$ cat src/rtl/pacote_ula.sv
// Shared definitions for the arbitrated logic unit: opcodes, FSM encoding and
// default data width.
package pacote_ula;

    localparam int LARGURA_PADRAO = 8;

    localparam logic [1:0] OP_AND = 2'b00;
    localparam logic [1:0] OP_OR  = 2'b01;
    localparam logic [1:0] OP_XOR = 2'b10;
    localparam logic [1:0] OP_NOT = 2'b11;

    typedef enum logic [1:0] {
        OCIOSO  = 2'd0,
        EXECUTA = 2'd1,
        ESPERA  = 2'd2
    } estado_t;

endpackage

$ cat src/rtl/unidade_logica.sv
// Combinational bitwise logic unit shared by both requesters.
module unidade_logica
    import pacote_ula::*;
#(
    parameter int LARGURA = LARGURA_PADRAO
) (
    input  logic [1:0]         op,
    input  logic [LARGURA-1:0] a,
    input  logic [LARGURA-1:0] b,
    output logic [LARGURA-1:0] resultado
);

    always_comb begin
        resultado = '0;
        case (op)
            OP_AND:  resultado = a & b;
            OP_OR:   resultado = a | b;
            OP_XOR:  resultado = a ^ b;
            OP_NOT:  resultado = ~a;
            default: resultado = '0;
        endcase
    end

endmodule

$ cat src/rtl/arbitro_ula.sv
// Two-requester round-robin arbiter in front of one shared logic unit; the
// result is held with Valido until the consumer acknowledges it.
module arbitro_ula
    import pacote_ula::*;
#(
    parameter int LARGURA = LARGURA_PADRAO
) (
    input  logic               Clock,
    input  logic               Resetn,
    input  logic               Req0,
    input  logic [1:0]         Op0,
    input  logic [LARGURA-1:0] A0,
    input  logic [LARGURA-1:0] B0,
    input  logic               Req1,
    input  logic [1:0]         Op1,
    input  logic [LARGURA-1:0] A1,
    input  logic [LARGURA-1:0] B1,
    output logic               Gnt0,
    output logic               Gnt1,
    output logic [LARGURA-1:0] Resultado,
    output logic               Zero,
    output logic               Dono,
    output logic               Valido,
    input  logic               Ack
);

    estado_t            estado, proximo;
    logic               ultimo;
    logic               sel_q;
    logic [1:0]         op_q;
    logic [LARGURA-1:0] a_q, b_q;
    logic [LARGURA-1:0] res_ul;

    unidade_logica #(.LARGURA(LARGURA)) u_ul (
        .op        (op_q),
        .a         (a_q),
        .b         (b_q),
        .resultado (res_ul)
    );

    // On a tie the requester that was not granted last wins.
    always_comb begin
        proximo = estado;
        Gnt0    = 1'b0;
        Gnt1    = 1'b0;
        case (estado)
            OCIOSO: begin
                if (Req0 && (!Req1 || ultimo)) Gnt0 = 1'b1;
                else if (Req1)                 Gnt1 = 1'b1;
                if (Req0 || Req1) proximo = EXECUTA;
            end
            EXECUTA: proximo = ESPERA;
            ESPERA:  if (Ack) proximo = OCIOSO;
            default: proximo = OCIOSO;
        endcase
    end

    always_ff @(posedge Clock or negedge Resetn) begin
        if (!Resetn) begin
            estado    <= OCIOSO;
            ultimo    <= 1'b1;
            sel_q     <= 1'b0;
            op_q      <= '0;
            a_q       <= '0;
            b_q       <= '0;
            Resultado <= '0;
            Zero      <= 1'b0;
            Dono      <= 1'b0;
            Valido    <= 1'b0;
        end else begin
            estado <= proximo;
            if (Gnt0 || Gnt1) begin
                op_q   <= Gnt1 ? Op1 : Op0;
                a_q    <= Gnt1 ? A1  : A0;
                b_q    <= Gnt1 ? B1  : B0;
                sel_q  <= Gnt1;
                ultimo <= Gnt1;
            end
            if (estado == EXECUTA) begin
                Resultado <= res_ul;
                Zero      <= (res_ul == '0);
                Dono      <= sel_q;
                Valido    <= 1'b1;
            end
            // Resultado is left as-is after the handshake; Zero must drop with Valido.
            if (estado == ESPERA && Ack) begin
                Valido <= 1'b0;
                Zero   <= 1'b0;
            end
        end
    end

endmodule

$ cat config.mk
export PLATFORM = ihp-sg13g2
export DESIGN_NAME = arbitro_ula
export DESIGN_NICKNAME = d
export VERILOG_FILES = /design/src/rtl/pacote_ula.sv /design/src/rtl/unidade_logica.sv /design/src/rtl/arbitro_ula.sv
export SDC_FILE = /design/constraint.sdc
export NUM_CORES = 1
export LEC_CHECK = 0
export BUFFER_PORTS_ARGS = -buffer_cell sg13g2_buf_4
export CORE_MARGIN = 30
export CORE_UTILIZATION = 59
export CTS_BUF_LIST = sg13g2_buf_8
export DETAILED_ROUTE_END_ITERATION = 8
export GPL_TIMING_DRIVEN = 0
export PLACE_DENSITY = 0.89
export SKIP_CTS_REPAIR_TIMING = 1
export SYNTH_ARGS = -nofsm -noshare
export SYNTH_HDL_FRONTEND = slang
export SYNTH_HIERARCHICAL = 1
export SYNTH_SLANG_ARGS = --single-unit
export TNS_END_PERCENT = 50
$ cat constraint.sdc
create_clock -name Clock -period 1.8 [get_ports Clock]
set_input_delay 0.36 -clock Clock [delete_from_list [all_inputs] [get_ports Clock]]
set_output_delay 0.36 -clock Clock [all_outputs]
set_load 0.02 [all_outputs]
==> reports/qor.yml, run 1 <==
first_global_vias: 1772
stdcell_area_sq_um: 4510
min_from: "sel_q"
place_congestion: 0.548
timing.fmax_mhz: 689
leakage_nw: 100
fanout_violations: 0
top_layer: "Metal4"
syn_area_sq_um: 3380
metal3_wirelength_um: 3450
clock_skew_ps: 4.31
wl_per_cell_um: 27.6
worst_slew_pin_slew_ps: 233
r2r_end: "Zero"
syn_to_final_growth_pct: 33.6
holdPathEnd: "sel_q"
vias_per_cell: 5.94
start_util: 0.624
finalHoldViolCount: 0
die-width_um: 136
antenna_left: 0
grt_usage: 0.0606
layout_common_cells: "54 x buf_4, 33 x dfrbpq_1, 32 x a21oi_1"
peakVddDrop_mv: 5.62
htreeDepth: 3
layout_commonest_cell: "buf_4"
dieArea_sq_um: 18400
cellPowerDensity_nw_per_um2: 840
status: "finished clean"
critPathMaxFanout: 8
clkLatencyLatePin_ps: 170
synth_seq_cells: 33
crit_slowest_cell: "dfrbpq_1"
drive_above_1_share: 0.321
drtIter0Drc: 96
holdPathStages: 1
nets: 323
drc: 0
yosysWarnings: 4
cp.arrival_ps: 1090
cpMostUsedCell: "buf_4"
syn_inst: 202
setup_violations: 0
gr-total-overflow: 0
clock-sinks: 33
core_sq_um: 5410
antennaDiodeCount: 0
metal2_length_um: 4250
detailed_place_hpwl_um: 6180
die_y_um: 136
cts-buffers-inserted: 9
nFillCells: 201
required_ps: 1440
cts_root_buffer: "buf_8"
maxCapViolations: 0
metal4WireLength_um: 229
timing.rr.start: "op_q[1]"
grt_pass1_wl_um: 12000
cp_cell_sequence: "nor2_2 > nand3_1 > buf_4 > buf_1 > inv_4 > buf_8 > buf_4"
num_io_pins: 54
taps: 0
final.setup.tns_ps: 0
synth_nets: 243
avgSynthCellArea_sq_um: 16.7
cts_tree: "done"
p_total_mw: 3.79
rsz0062_at_grt: "false"
period_needed_ps: 1450
path_clk_slew_ps: 20
hp-class: "reg -> reg"
antenna_found_initial: 0
end_kind: "primary output"
io_buffers: 53
placed_area_sq_um: 4260
fin_crit_sh: 0.807
final_max_slew_viol_count: 0
slowest_delay_ps: 220
fp-row-count: 19
post-route-util: 0.834
clockBufferDepth: 2
relSlewSlack: 0.907
yosys.cell_types.count: 25
grt_max_degree: 9
drtPass1Iterations: 4
num_vias: 1705
timing_worst_setup_path_type: "reg -> out"
reg2reg_depth: 9
yosysSeqAreaShare: 0.479
finalWirelength_um: 7930
start_kind: "flip-flop"
rrSetupSlack_ps: 460
cell type report:
type / instances / area, sq um / share of cell area
flip-flops and latches: 33 / 1620 / 0.358
multi-input cells: 133 / 1380 / 0.305
repair buffers: 69 / 885 / 0.196
plain buffers: 13 / 250 / 0.0555
clock buffers: 9 / 212 / 0.0470
inverters: 23 / 132 / 0.0293
clock inverters: 7 / 38.1 / 0.00844
synthesized netlist by cell type, drive strengths merged:
cell type | instances | share of area
a21o | 1 | 0.0038
a21oi | 40 | 0.12
a22oi | 18 | 0.058
buf | 13 | 0.074
dfrbpq | 33 | 0.48
inv | 23 | 0.039
mux2 | 9 | 0.048
nand2 | 20 | 0.043
nand2b | 4 | 0.011
nand3 | 1 | 0.0027
nor2 | 10 | 0.023
nor2b | 1 | 0.0027
nor3 | 9 | 0.041
nor4 | 2 | 0.0064
o21ai | 9 | 0.024
or2 | 9 | 0.024
kinds of logic after synthesis:
logic type | synth area share
AOI/OAI and AO/OA | 0.206
buffers and inverters | 0.113
and+or+nand+nor | 0.154
DFF | 0.479
muxes | 0.0483
flip-flops by register name, indices dropped and copies added, names as in the netlist:
register   count
a_q            8
estado         2
b_q            8
Resultado      8
ultimo         1
Valido         1
op_q           2
Dono           1
sel_q          1
Zero           1
where the power goes:
group | total [mW] | internal [mW] | switching, mW
Combinational | 1.47 | 0.754 | 0.720
Sequential | 1.71 | 1.50 | 0.216
Clock | 0.602 | 0.378 | 0.224
metal layers:
metal	vias up	global-route usage
Metal1	884	-
Metal2	764	0.156
Metal3	57	0.0931
Metal4	0	0
Metal5	-	0
worst max-delay path: cells and delay by family (launching register included):
kind	cells	cell delay, ps
and+or+nand+nor	2	200
DFF	1	220
buffers and inverters	5	480
per-stage QoR:
| stage | std cells | hold slack, ps | worst slack, ps |
|---|---|---|---|
| after floorplan | 202 | 274 | 758 |
| after global placement | 255 | 293 | 552 |
| after detailed placement | 271 | 302 | 336 |
| after CTS | 287 | 311 | 327 |
| after global routing | 287 | 320 | 256 |
| final | 287 | 308 | 348 |
how the worst max path moves through the flow:
| stage | start | end | slack [ps] | depth (start not counted) |
|---|---|---|---|---|
| after detailed placement | Req0 | a_q[3] | 340 | 9 |
| after global routing | estado[1] | Gnt1 | 260 | 7 |
| after CTS | estado[1] | Gnt1 | 330 | 7 |
| after floorplan | op_q[0] | Zero | 760 | 8 |
| final | estado[1] | Gnt1 | 350 | 7 |
| after global placement | Req0 | Gnt1 | 550 | 7 |
No activity file was read; power rests on OpenSTA's default activity.
==> run 2, diff against run 1 <==
--- a/config.mk
+++ b/config.mk
@@ -7,11 +7,11 @@
 export LEC_CHECK = 0
 export BUFFER_PORTS_ARGS = -buffer_cell sg13g2_buf_4
 export CORE_MARGIN = 30
-export CORE_UTILIZATION = 59
+export CORE_UTILIZATION = 55
 export CTS_BUF_LIST = sg13g2_buf_8
 export DETAILED_ROUTE_END_ITERATION = 8
 export GPL_TIMING_DRIVEN = 0
-export PLACE_DENSITY = 0.89
+export PLACE_DENSITY = 0.83
 export SKIP_CTS_REPAIR_TIMING = 1
 export SYNTH_ARGS = -nofsm -noshare
 export SYNTH_HDL_FRONTEND = slang
==> constraint.sdc (replaced) <==
create_clock -name Clock -period 1.4 [get_ports Clock]
set_input_delay 0.28 -clock Clock [delete_from_list [all_inputs] [get_ports Clock]]
set_output_delay 0.28 -clock Clock [all_outputs]
set_load 0.02 [all_outputs]
==> run 2 against run 1 <==
Flip-flop and latch count is the same. Die area up 4.0%. Power up 28%. Setup slack worse by 240 ps. Non-clock buffer count stayed put. Worst hold slack lost 41 ps. Critical path depth unchanged. First-iteration DRC count increased by 1.0%. Routed wire length fell by 4.3%. Clock skew decreased by 1.6 ps. Final area rose by 0.28%. Largest power group unchanged.
==> reports/qor.yml, run 2 (synthesized netlist as in run 1, its figures left out) <==
status: "finished clean"
vias_per_cell: 5.78
peakVddDrop_mv: 6.18
final_cells: 287
antenna_left: 0
clock_skew_ps: 2.67
maxCapViolations: 0
reg2reg_depth: 9
relSlewSlack: 0.908
drtIter0Drc: 97
die-width_um: 138
metal3_wirelength_um: 3420
num_vias: 1660
grt_max_degree: 9
p_total_mw: 4.86
cts-buffers-inserted: 9
drtPass1Iterations: 4
cellPowerDensity_nw_per_um2: 1070
clkLatencyLatePin_ps: 170
drc: 0
timing_worst_setup_path_type: "reg -> out"
antennaDiodeCount: 0
r2r_end: "Zero"
top_layer: "Metal4"
min_from: "Ack"
taps: 0
first_global_vias: 1737
core_sq_um: 5880
io_buffers: 53
setup_violations: 0
grt_usage: 0.0548
crit_slowest_cell: "dfrbpq_1"
rsz0062_at_grt: "false"
top_regs: "Resultado: 8 flops, a_q: 8 flops, b_q: 8 flops"
fp-row-count: 20
required_ps: 1120
final.setup.tns_ps: 0
cts_root_buffer: "buf_8"
timing.fmax_mhz: 775
wl_per_cell_um: 26.4
clock-sinks: 33
finalWirelength_um: 7580
worst_hold_slack_ps: 268
drive_above_1_share: 0.328
hp-class: "in -> reg"
finalHoldViolCount: 0
start_kind: "flip-flop"
holdPathEnd: "estado[1]"
post-route-util: 0.770
num_io_pins: 54
antenna_found_initial: 0
rrSetupSlack_ps: 120
leakage_nw: 127
detailed_place_hpwl_um: 6140
period_needed_ps: 1290
layout_commonest_cell: "buf_4"
fin_crit_sh: 0.922
nets: 323
path_clk_slew_ps: 30
timing.rr.start: "op_q[0]"
layout_common_cells: "54 x buf_4, 33 x dfrbpq_1, 32 x a21oi_1"
critPathMaxFanout: 8
fanout_violations: 0
final_max_slew_viol_count: 0
slowest_delay_ps: 200
worst_slew_pin_slew_ps: 230
metal4WireLength_um: 257
start_util: 0.575
place_congestion: 0.546
placed_cells: 271
die_y_um: 138
nFillCells: 249
syn_to_final_growth_pct: 34.0
htreeDepth: 3
cp_cell_sequence: "nor2_2 > nand3_1 > buf_4 > buf_2 > inv_4 > buf_8 > buf_4"
end_kind: "primary output"
gr-total-overflow: 0
clockBufferDepth: 2
grt_pass1_wl_um: 11600
cts_tree: "done"
dieArea_sq_um: 19100
holdPathStages: 2
cpMostUsedCell: "buf_4"
cp.arrival_ps: 1010
metal2_length_um: 3900
[run 2: changes by cell type in the layout (fill, tap and decap cells not counted)]
| cell | before | now |
|---|---|---|
| buf_1 | 18 | 17 |
| nor4_1 | 2 | 1 |
| buf_2 | 4 | 5 |
| nor4_2 | 0 | 1 |
[run 2: cell type report]
class                   instances  area [sq um]  share of cell area
plain buffers                  13           250              0.0553
clock buffers                   9           212              0.0469
clock inverters                 7          38.1             0.00842
inverters                      23           132              0.0293
multi-input cells             133          1390               0.307
flip-flops and latches         33          1620               0.357
repair buffers                 69           887               0.196
[run 2: metal layers]
| metal | vias to the layer above | global-route usage |
|---|---|---|
| Metal1 | 887 | - |
| Metal5 | - | 0 |
| Metal3 | 44 | 0.0873 |
| Metal2 | 729 | 0.136 |
| Metal4 | 0 | 0.00140 |
[run 2: report_power, final]
part / switching, mW / internal [mW]
Clock: 0.282 / 0.486
Sequential: 0.269 / 1.93
Combinational: 0.919 / 0.974
[run 2: metrics by stage]
step	instance area, sq um	setup WS, ps
floorplan	3380	358
global placement	4150	232
detailed placement	4260	41.5
CTS	4510	35.8
global route	4530	20.9
finish	4530	109
[run 2: worst max-delay path: cells and delay by family (launching register included)]
| kind | cells | cell delay [ps] |
|---|---|---|
| buffers and inverters | 5 | 420 |
| DFF | 1 | 200 |
| and+or+nand+nor | 2 | 200 |
[run 2: worst max path at each step]
stage,from,endpoint,slack (ps)
6_report,estado[0],Gnt1,110
5_1_grt,estado[1],Gnt1,20
4_1_cts,estado[0],Gnt1,40
3_5_place_dp,Req0,a_q[1],40
3_3_place_gp,op_q[0],Zero,230
2_1_floorplan,op_q[0],Zero,360
==> run 3, diff against run 2 <==
--- a/config.mk
+++ b/config.mk
@@ -8,7 +8,7 @@
 export BUFFER_PORTS_ARGS = -buffer_cell sg13g2_buf_4
 export CORE_MARGIN = 30
 export CORE_UTILIZATION = 55
-export CTS_BUF_LIST = sg13g2_buf_8
+export CTS_BUF_LIST = sg13g2_buf_4 sg13g2_buf_8
 export DETAILED_ROUTE_END_ITERATION = 8
 export GPL_TIMING_DRIVEN = 0
 export PLACE_DENSITY = 0.83
==> run 3 against run 2 <==
Combinational power hardly changed. Sequential power hardly changed. Largest power group unchanged. Setup slack worse by 7.9 ps. Power is 5.5% lower. Count of clock-buffer cells in the layout stayed put. Final cell count is 0.35% higher. Routed wire length is 0.47% lower. First-iteration DRC count is 4.1% lower.
==> reports/qor.yml, run 3 (synthesized netlist as in run 1, its figures left out) <==
status: "finished clean"
metal3_wirelength_um: 3420
syn_to_final_growth_pct: 32.1
grt_usage: 0.0542
cp.arrival_ps: 1020
rsz0062_at_grt: "false"
leakage_nw: 127
required_ps: 1120
core_sq_um: 5880
cts_tree: "done"
die-width_um: 138
setup_violations: 0
detailed_place_hpwl_um: 6140
clockBufferDepth: 2
slowest_delay_ps: 210
vias_per_cell: 5.68
clock-sinks: 33
antennaDiodeCount: 0
grt_max_degree: 9
worst_hold_slack_ps: 212
dieArea_sq_um: 19100
num_io_pins: 54
htreeDepth: 3
final.setup.tns_ps: 0
maxCapViolations: 0
fp-row-count: 20
antenna_left: 0
first_global_vias: 1726
post-route-util: 0.759
cts_root_buffer: "buf_4"
relSlewSlack: 0.907
start_util: 0.575
taps: 0
finalHoldViolCount: 0
timing_worst_setup_path_type: "reg -> out"
pre_cts_ws_ps: 41.5
cellPowerDensity_nw_per_um2: 1030
stdcell_area_sq_um: 4460
final_max_slew_viol_count: 0
top_regs: "Resultado: 8 flops, a_q: 8 flops, b_q: 8 flops"
layout_common_cells: "64 x buf_4, 32 x a21oi_1, 31 x dfrbpq_1"
p_total_mw: 4.59
drc: 0
final_cells: 288
period_needed_ps: 1300
drive_above_1_share: 0.333
fin_crit_sh: 0.927
crit_slowest_cell: "dfrbpq_2"
critPathMaxFanout: 8
finalWirelength_um: 7550
metal2_length_um: 4030
worst_slew_pin_slew_ps: 232
start_kind: "flip-flop"
layout_setup_ws_ps: 102
nFillCells: 259
path_clk_slew_ps: 40
timing.fmax_mhz: 770
drtIter0Drc: 93
placed_area_sq_um: 4260
antenna_found_initial: 0
cts-buffers-inserted: 9
wl_per_cell_um: 26.2
place_congestion: 0.546
clock_skew_ps: 7.12
fanout_violations: 0
gr-total-overflow: 0
metal4WireLength_um: 99
placed_cells: 271
cpMostUsedCell: "buf_4"
regArea_sq_um: 1620
num_vias: 1637
drtPass1Iterations: 4
grt_pass1_wl_um: 11500
end_kind: "primary output"
nets: 324
cp_cell_sequence: "nor2_2 > nand3_1 > buf_4 > buf_4 > inv_4 > buf_8 > buf_4"
io_buffers: 53
multi_input_area_sq_um: 1390
die_y_um: 138
hp-class: "in -> reg"
layout_commonest_cell: "buf_4"
peakVddDrop_mv: 6.15
clkLatencyLatePin_ps: 220
[run 3: changes by cell type in the layout (fill, tap and decap cells not counted)]
cell	change
dfrbpq_1	-2
buf_1	+1
dfrbpq_2	+2
buf_4	+10
buf_2	-1
buf_8	-9
[run 3: critical path, delay by kind of cell (launching register included)]
family / cells / cell delay, ps
buffers and inverters: 5 / 390
DFF: 1 / 210
and+or+nand+nor: 2 / 190
[run 3: layout make-up]
type / instances / share of cell area
buffer: 13 / 0.0561
clock buffer: 9 / 0.0293
clock inverter: 7 / 0.00854
inverter: 23 / 0.0297
multi-input combinational: 133 / 0.312
sequential: 33 / 0.363
timing repair buffer: 70 / 0.202
[run 3: worst paths after layout]
check	cells after the start	slack (ps)	startpoint	endpoint
min reg2reg	1	310	estado[1]	Valido
min	2	210	Ack	estado[1]
max	7	100	estado[1]	Gnt1
min in group asynchronous	2	420	Resetn	estado[1]
max reg2reg	9	100	op_q[0]	Zero
max in group asynchronous	4	410	Resetn	Resultado[7]
[run 3: report_power, final]
part / internal, mW / switching [mW]
Clock: 0.250 / 0.243
Combinational: 0.983 / 0.920
Sequential: 1.93 / 0.265
Total: 3.16 / 1.43
[run 3: per-layer routing]
layer | vias up | global-route usage | part of all wire
Metal3 | 23 | 0.0862 | 0.45
Metal1 | 889 | - | -
Metal4 | 0 | 0 | 0.013
Metal2 | 725 | 0.136 | 0.53
Metal5 | - | 0 | 0
